## src/rtl/oserdes_pkg.sv

```systemverilog
// ---------------------------------------------------------------------------
// oserdes_pkg
//   Shared definitions for the oserdes serializer family.
//   - state_t    : packet loader FSM states
//   - LEN_W      : width of packet length / serializer buffer pointers
//   - DRAIN_W    : width of the drain countdown (max length + guard gap)
//   - DEF_*      : default loader parameters
// ---------------------------------------------------------------------------
package oserdes_pkg;

  localparam int LEN_W         = 8;
  localparam int DRAIN_W       = 9;
  localparam int DEF_MAX_LEN   = 255;
  localparam int DEF_DRAIN_GAP = 4;

  typedef enum logic [2:0] {
    IDLE    = 3'd0,
    FILL    = 3'd1,
    DISCARD = 3'd2,
    LAUNCH  = 3'd3,
    DRAIN   = 3'd4
  } state_t;

endpackage

```

## src/rtl/oserdes_pkt_loader.sv

```systemverilog
// ---------------------------------------------------------------------------
// oserdes_pkt_loader
//   Framing stage in front of the oserdes serializer. Takes a valid/ready/last
//   byte stream, copies each packet's bytes into the serializer buffer, then
//   fires one start pulse carrying the packet length. Input is held off until
//   the serializer has drained the packet plus DRAIN_GAP idle cycles, so only
//   one packet is ever in flight in the serializer buffer.
//
// Ports
//   wr_clk        in   clock (serializer parallel clock)
//   wr_rst        in   asynchronous active-high reset
//   s_data        in   [7:0] input byte
//   s_valid       in   input byte valid
//   s_last        in   byte is last of its packet
//   s_ready       out  loader accepts a byte this cycle
//   ser_data_o    out  [7:0] byte to serializer data_in
//   ser_valid_o   out  serializer data_valid_in
//   ser_start_o   out  one-cycle start pulse to serializer
//   ser_length_o  out  [7:0] packet length, stable from start to next start
//   busy_o        out  loader not idle
//   trunc_err_o   out  one-cycle pulse: packet reached MAX_LEN without s_last
//   pkt_cnt_o     out  [CNT_W-1:0] packets launched, wraps
// ---------------------------------------------------------------------------
module oserdes_pkt_loader
  import oserdes_pkg::*;
#(
  parameter int MAX_LEN   = DEF_MAX_LEN,
  parameter int DRAIN_GAP = DEF_DRAIN_GAP,
  parameter int CNT_W     = 16
) (
  input  logic              wr_clk,
  input  logic              wr_rst,
  input  logic [7:0]        s_data,
  input  logic              s_valid,
  input  logic              s_last,
  output logic              s_ready,
  output logic [7:0]        ser_data_o,
  output logic              ser_valid_o,
  output logic              ser_start_o,
  output logic [LEN_W-1:0]  ser_length_o,
  output logic              busy_o,
  output logic              trunc_err_o,
  output logic [CNT_W-1:0]  pkt_cnt_o
);

  localparam logic [LEN_W-1:0]   MAX_LEN_L = LEN_W'(MAX_LEN);
  localparam logic [DRAIN_W-1:0] GAP_L     = DRAIN_W'(DRAIN_GAP);

  state_t               state_reg, state_next;
  logic [LEN_W-1:0]     len_reg, len_next;
  logic [DRAIN_W-1:0]   drain_reg, drain_next;
  logic                 trunc_next;

  logic [7:0]           ser_data_reg;
  logic                 ser_valid_reg;
  logic                 ser_start_reg;
  logic [LEN_W-1:0]     ser_length_reg;
  logic                 trunc_reg;
  logic [CNT_W-1:0]     pkt_cnt_reg;

  logic                 accept;
  logic                 keep;
  logic [LEN_W-1:0]     len_inc;

  // Ready depends on state only; it is also forced low while reset is held
  // so nothing is accepted before the loader is out of reset.
  assign s_ready = ~wr_rst & ((state_reg == IDLE) || (state_reg == FILL) ||
                              (state_reg == DISCARD));
  assign accept  = s_valid & s_ready;
  // Bytes accepted in DISCARD are consumed but never forwarded.
  assign keep    = (state_reg == IDLE) || (state_reg == FILL);
  assign len_inc = len_reg + LEN_W'(1);

  always_comb begin
    state_next = state_reg;
    len_next   = len_reg;
    drain_next = drain_reg;
    trunc_next = 1'b0;
    case (state_reg)
      IDLE: begin
        if (accept) begin
          len_next = LEN_W'(1);
          if (s_last) begin
            state_next = LAUNCH;
          end else if (MAX_LEN_L == LEN_W'(1)) begin
            state_next = DISCARD;
            trunc_next = 1'b1;
          end else begin
            state_next = FILL;
          end
        end
      end
      FILL: begin
        if (accept) begin
          len_next = len_inc;
          // s_last wins over truncation when both land on the MAX_LEN-th byte.
          if (s_last) begin
            state_next = LAUNCH;
          end else if (len_inc == MAX_LEN_L) begin
            state_next = DISCARD;
            trunc_next = 1'b1;
          end
        end
      end
      DISCARD: begin
        if (accept && s_last) begin
          state_next = LAUNCH;
        end
      end
      LAUNCH: begin
        // Serializer needs len cycles to shift the packet out, then the gap.
        drain_next = {1'b0, len_reg} + GAP_L;
        state_next = DRAIN;
      end
      DRAIN: begin
        drain_next = drain_reg - DRAIN_W'(1);
        if (drain_reg == DRAIN_W'(1)) begin
          state_next = IDLE;
        end
      end
      default: begin
        state_next = IDLE;
      end
    endcase
  end

  always_ff @(posedge wr_clk or posedge wr_rst) begin
    if (wr_rst) begin
      state_reg      <= IDLE;
      len_reg        <= '0;
      drain_reg      <= '0;
      ser_data_reg   <= '0;
      ser_valid_reg  <= 1'b0;
      ser_start_reg  <= 1'b0;
      ser_length_reg <= '0;
      trunc_reg      <= 1'b0;
      pkt_cnt_reg    <= '0;
    end else begin
      state_reg     <= state_next;
      len_reg       <= len_next;
      drain_reg     <= drain_next;
      ser_valid_reg <= accept & keep;
      if (accept && keep) begin
        ser_data_reg <= s_data;
      end
      // LAUNCH is entered the cycle the final byte is on ser_valid_o, so the
      // registered start lands exactly one cycle after it.
      ser_start_reg <= (state_reg == LAUNCH);
      if (state_reg == LAUNCH) begin
        ser_length_reg <= len_reg;
        pkt_cnt_reg    <= pkt_cnt_reg + CNT_W'(1);
      end
      trunc_reg <= trunc_next;
    end
  end

  assign ser_data_o   = ser_data_reg;
  assign ser_valid_o  = ser_valid_reg;
  assign ser_start_o  = ser_start_reg;
  assign ser_length_o = ser_length_reg;
  assign trunc_err_o  = trunc_reg;
  assign pkt_cnt_o    = pkt_cnt_reg;
  assign busy_o       = (state_reg != IDLE);

endmodule

```

## config.mk

```make
export PLATFORM = ihp-sg13g2
export DESIGN_NAME = oserdes_pkt_loader
export DESIGN_NICKNAME = d
export VERILOG_FILES = /design/src/rtl/oserdes_pkg.sv /design/src/rtl/oserdes_pkt_loader.sv
export SDC_FILE = /design/constraint.sdc
export NUM_CORES = 1
export LEC_CHECK = 0
export BUFFER_PORTS_ARGS = -buffer_cell sg13g2_buf_2
export CORE_ASPECT_RATIO = 0.8
export CORE_MARGIN = 25
export CORE_UTILIZATION = 45
export CTS_CLUSTER_DIAMETER = 200
export DETAILED_ROUTE_END_ITERATION = 8
export GPL_TIMING_DRIVEN = 1
export MAX_ROUTING_LAYER = Metal4
export PLACE_DENSITY = 0.72
export SLEW_MARGIN = 10
export SYNTH_ARGS = -nofsm -noshare
export SYNTH_HDL_FRONTEND = slang
export SYNTH_SLANG_ARGS = --single-unit
```

## constraint.sdc

```tcl
create_clock -name wr_clk -period 2.3 [get_ports wr_clk]
set_input_delay 0.345 -clock wr_clk [delete_from_list [all_inputs] [get_ports wr_clk]]
set_output_delay 0.345 -clock wr_clk [all_outputs]
set_load 0.01 [all_outputs]
```

==> metrics.md, run 1 <==
| Metric | Value |
|---|---|
| RR Endpoint | drain_reg[6] |
| Kind of start point of the critical path | flop |
| Core ar. | 9770 um^2 |
| Hold path startpoint | s_last |
| Fin crit share | 58.2% |
| Max-fanout violation count | 0 |
| R2r setup slk | 0.97 ns |
| Antenna cell count | 0 |
| Worst-margin pin slew | 0.388 ns |
| Syn nets | 243 |
| Fmax | 746 MHz |
| Hpwl dp | 6260 um |
| Post-synthesis cell count | 231 |
| Yosys reg bits | 55 |
| Cell taking the most area after synthesis | dfrbpq_1 |
| Avg Synthesized Cell Area | 19.9 um^2 |
| Total wire length | 8040 um |
| Final Setup Violations | 0 |
| RSZ-0062 raised after global routing | false |
| Initial DRC Count | 76 |
| Hold violation count in the final report | 0 |
| Critical path required time | 1.96 ns |
| Filler cells | 542 |
| Distinct cells, synth | 30 |
| CTS clock-pin slew for the worst setup and hold paths | 0.05 ns |
| Wl on Metal2 | 3900 um |
| Top FF cell, synth | dfrbpq_1 |
| Post-synth top area share | 58.5% |
| Via count of the routed design | 1876 |
| Gpl congestion | 0.654 |
| PortBufs | 48 |
| Initial antenna violation count | 0 |
| PostCTS Resize Cnt | 0 |
| Max clock buf depth | 2 |
| CTS tree | built |
| Die Height | 140 um |
| Setup Buffers After CTS | 0 |
| Area Growth Syn to Fin | 13.6% |
| Die width | 163 um |
| Synth top cells by count | dfrbpq_1 (55), o21ai_1 (16), xnor2_1 (16), mux2_1 (15), nand2_1 (13) |
| Kind of critical path | flop to output port |
| NetSw | 662 uW |
| Crit. End Element | output port |
| Clock Skew | 0.00632 ns |
| Largest net degree at the start of global routing | 9 |
| Flop pwr share | 65.4% |
| Min-Delay Endpoint | trunc_err_o |
| Area contributors post-synth | dfrbpq_1 (58%), mux2_1 (5.9%), xnor2_1 (5.0%), o21ai_1 (3.2%), a221oi_1 (2.2%) |
| Die footprint | 22900 um^2 |
| CP Data Arrival Time | 0.99 ns |
| Reg2reg start | state_reg[0] |
| Power share of the combinational group | 22.5% |
| Drt drc | 0 |
| Slew Limit Fails | 0 |
| Max FFs per register | 16 |
| Metal4 Wirelength | 68 um |
| Global-route wire length before repair | 13000 um |
| Num ports | 49 |
| Num Clock Sinks | 55 |
| Num CTS Buffers | 9 |
| Leak pwr | 310 nW |
| Site Rows | 23 |
| Status | completed |
| Cell area after synthesis | 4610 um^2 |
| Sum Neg Setup Slack | 0 ns |
| Clock latency on the worst-skew pair | 0.23 ns |
| Ys Warns | 1 |
| Int Pwr | 2.11 mW |
| NumNets Final | 310 |
| Setup WS pre-CTS | 0.901 ns |
| Slew headroom | 84.5% |
| Gr usage total | 6.97% |
| Power Dens Cells | 529 nW/um^2 |
| Crit path launch | state_reg[0] |
| Post-DRT Antenna Nets | 0 |
| H-tree Lvls | 3 |
| Highest metal used | Metal4 |
| DR WL/cell | 27.1 um |
| Crit Path Max Fanout | 8 |
| Grt total ovfl | 0 |
| Cells on worst reg2reg path | 6 |
| Clock power frac | 12.1% |
| Slack of the critical path | 0.960 ns |
| Number of global-route vias before repair | 2061 |
| Minimum clock period | 1.34 ns |
| Drt first pass iters | 4 |
| Dominant cell by count in the synthesized netlist | dfrbpq_1 |
| Tap cells | 0 |
| Post-synthesis sequential area ratio | 58.5% |
| Initial core utilization | 47.2% |
| Hold Crit Class | primary input to flop |
| Share of cells above drive strength 1 | 21.5% |
| Peak supply drop | 4.20 mV |
| Vias/cell | 6.32 |
| Clock Tree Root | buf_4 |
| Metal3 routed WL | 4060 um |
| Post-cts hold buffer count | 0 |
| Switching portion of total power | 23.9% |
| # Max-Cap Violations | 0 |
| Hold Path Depth | 2 |
==> power groups by stage <==
| stage | Combinational (mW) | Sequential [mW] | Clock [mW] |
|---|---|---|---|
| floorplan | 0.382 | 1.82 | 0 |
| global placement | 0.616 | 1.83 | 0 |
| detailed placement | 0.631 | 1.83 | 0 |
| CTS | 0.635 | 1.81 | 0.346 |
| global route | 0.706 | 1.84 | 0.381 |
| finish | 0.623 | 1.81 | 0.335 |
==> through the flow <==
step | utilization, % | area, um^2 | cells | hold WS (ns) | total power, mW
2_1_floorplan | - | 4610 | 231 | 0.274 | 2.20
3_3_place_gp | 52.2 | 5100 | 287 | 0.270 | 2.44
3_5_place_dp | 52.2 | 5100 | 287 | 0.284 | 2.46
4_1_cts | 53.6 | 5230 | 297 | 0.240 | 2.79
5_1_grt | 53.6 | 5230 | 297 | 0.222 | 2.93
6_report | 53.6 | 5230 | 297 | 0.251 | 2.77
==> worst max path at each step <==
stage,endpoint
after global routing,drain_reg[6]
final,s_ready
after CTS,drain_reg[6]
after detailed placement,ser_data_o[1]
after global placement,ser_data_o[1]
after floorplan,state_reg[0]
==> critical path: stages, from the launching register on <==
cell      delay [ns]
dfrbpq_1        0.25
buf_1           0.18
and2_1          0.18
nor3_1          0.06
buf_2           0.09
==> routing by layer <==
metal	global-route usage (%)	vias to the layer above
Metal4	0	0
Metal5	-	-
Metal1	-	994
Metal2	11.2	867
Metal3	9.12	15
==> layout make-up <==
type	instances	area [um^2]	area share [%]
sequential	55	2690	51.5
timing repair buffer	63	548	10.5
inverter	11	59.9	1.14
clock inverter	1	5.44	0.104
multi-input combinational	158	1790	34.3
clock buffer	9	131	2.50
==> cells in the final DEF, fill, tap and decap left out, drive strengths merged, types with 4 or more instances in the layout <==
cell type  synthesis  layout
nor2b              8       8
dfrbpq            55      55
a21oi              7       7
xor2               5       5
nor2              10      10
and2               6       6
mux2              15      15
nand2             14      14
nand3              9       9
o21ai             16      16
xnor2             16      16
nor3              11      11
inv               11      12
nand4              8       8
a21o               5       5
nor4               4       4
buf                7      72
a221oi             7       7
==> logic make-up after synthesis <==
kind of cell	count (synthesis)	synth area share [%]
multiplexers	15	5.91
AO/OA/AOI/OAI	38	8.82
buffers and inverters	18	2.56
AND/OR/NAND/NOR	84	17.6
XOR/XNOR	21	6.62
flip-flops	55	58.5
(Power assumes the default switching activity.)
==> inputs of run 2 (changes only) <==
- clock period: 2.3 -> 1.3 ns (I/O delays scaled with it)
==> run 2 against run 1 <==
Final area grew 1.5%. First-iteration DRC count grew 5.3%. Critical path depth is the same. Clock power grew 79%. Power grew 78%. Final cell count grew 2.7%. Combinational power grew 86%. Critical path type unchanged.
==> metrics.md, run 2 (same netlist as run 1, synthesis figures left out) <==
| Metric | Value |
|---|---|
| Status | completed |
| Total Power | 4.93 mW |
| Slew headroom | 87.3% |
| Clock power frac | 12.1% |
| Slew Limit Fails | 0 |
| Hpwl dp | 6410 um |
| Area of the multi-input gates | 1790 um^2 |
| Fmax | 847 MHz |
| Layout Cells excl Fill | 305 |
| Setup Buffers After CTS | 0 |
| Leak pwr | 306 nW |
| Power Dens Cells | 929 nW/um^2 |
| R2r setup slk | 0.14 ns |
| Flop pwr share | 64.3% |
| Kind of start point of the critical path | flop |
| Die width | 163 um |
| Clock latency on the worst-skew pair | 0.23 ns |
| Initial antenna violation count | 0 |
| Max FFs per register | 16 |
| Fin crit share | 90.9% |
| # Max-Cap Violations | 0 |
| Share of cells above drive strength 1 | 22.3% |
| Area Growth Syn to Fin | 15.3% |
| Filler cells | 533 |
| Initial DRC Count | 80 |
| Clock Skew | 0.00393 ns |
| Num ports | 49 |
| Num Clock Sinks | 55 |
| Crit Path Max Fanout | 8 |
| Final Setup Violations | 0 |
| NumNets Final | 318 |
| Num CTS Buffers | 9 |
| Number of global-route vias before repair | 2052 |
| Hold violation count in the final report | 0 |
| Critical-path top delay cell | dfrbpq_1 |
| Max-fanout violation count | 0 |
| Crit-path max cell delay | 0.26 ns |
| Fin area | 5310 um^2 |
| Core ar. | 9770 um^2 |
| Hold Crit Class | primary input to flop |
| Dpl cells | 295 |
| Gr usage total | 6.98% |
| Initial core utilization | 47.2% |
| Critical path required time | 1.11 ns |
| Drt first pass iters | 4 |
| Die Height | 140 um |
| Die footprint | 22900 um^2 |
| CP Data Arrival Time | 0.99 ns |
| Commonest non-fill, non-tap cell in the layout | dfrbpq_1 |
| Power share of the combinational group | 23.5% |
| H-tree Lvls | 3 |
| Kind of critical path | flop to output port |
| Post-cts hold buffer count | 0 |
| Post-DP Area | 5180 um^2 |
| DR WL/cell | 26.8 um |
| CTS tree | built |
| Metal4 Wirelength | 59 um |
| Largest net degree at the start of global routing | 9 |
| Switching portion of total power | 24.0% |
| PortBufs | 48 |
| Antenna cell count | 0 |
| Vias/cell | 6.21 |
| Int Pwr | 3.75 mW |
| Grt total ovfl | 0 |
| Gpl congestion | 0.662 |
| Sum Neg Setup Slack | 0 ns |
| Minimum clock period | 1.18 ns |
| NetSw | 1.19 mW |
| Top delay family on crit path | buffers and inverters |
| Max clock buf depth | 2 |
| Most frequent cells in the layout | dfrbpq_1 (55), buf_2 (52), buf_1 (18) |
| Worst-path cell chain | buf_1, and2_1, nor3_1, buf_2 |
| PostCTS Resize Cnt | 0 |
| Total wire length | 8170 um |
| Clock Tree Root | buf_4 |
| RSZ-0062 raised after global routing | false |
| Tap cells | 0 |
| Worst-margin pin slew | 0.318 ns |
| Crit. End Element | output port |
| Site Rows | 23 |
| Drt drc | 0 |
| FF+latch area | 2690 um^2 |
| Global-route wire length before repair | 13200 um |
| CTS clock-pin slew for the worst setup and hold paths | 0.05 ns |
| Post-DRT Antenna Nets | 0 |
| Metal3 routed WL | 3910 um |
| Crit path buf inv count | 2 |
| Wl on Metal2 | 4200 um |
| Peak supply drop | 9.72 mV |
| Via count of the routed design | 1895 |
==> run 2: cell count changes in the layout (fill, tap and decap cells not counted) <==
cell / previous run / this run
buf_1: 13 / 18
buf_2: 50 / 52
buf_8: 0 / 1
inv_2: 0 / 1
inv_1: 12 / 11
==> run 2: final timing paths <==
check,to,startpoint,depth (start not counted)
worst max-delay path,s_ready,state_reg[0],4
worst min-delay path,trunc_err_o,s_last,2
worst max register to register,pkt_cnt_o[7],state_reg[0],5
worst min register to register,pkt_cnt_o[15],pkt_cnt_o[15],1
max in group asynchronous,drain_reg[5],wr_rst,4
min in group asynchronous,state_reg[2],wr_rst,3
==> run 2: metrics by stage <==
stage | setup WS, ns | hold WS, ns | util [%]
4_1_cts | 0.0917 | 0.103 | 54.4
5_1_grt | 0.00492 | 0.0967 | 54.4
6_report | 0.119 | 0.109 | 54.4
3_3_place_gp | 0.166 | 0.272 | 53.0
2_1_floorplan | 0.244 | 0.254 | -
3_5_place_dp | 0.111 | 0.275 | 53.0
==> run 2: cell type report <==
cell class | instances | share of cell area (%)
clock buffer | 9 | 2.46
multi-input combinational | 158 | 33.8
timing repair buffer | 71 | 11.8
sequential | 55 | 50.7
inverter | 11 | 1.16
clock inverter | 1 | 0.102
==> run 2: power groups by stage <==
stage / combinational [mW] / clock, mW / sequential (mW)
CTS: 1.18 / 0.615 / 3.18
finish: 1.16 / 0.598 / 3.17
global placement: 1.16 / 0 / 3.19
detailed placement: 1.17 / 0 / 3.21
global route: 1.31 / 0.675 / 3.22
floorplan: 0.677 / 0 / 3.22
==> run 2: metal layers <==
layer / GRT usage (%) / share of wire, %
Metal3: 8.77 / 48
Metal5: - / 0
Metal2: 11.6 / 51
Metal4: 0 / 0.72
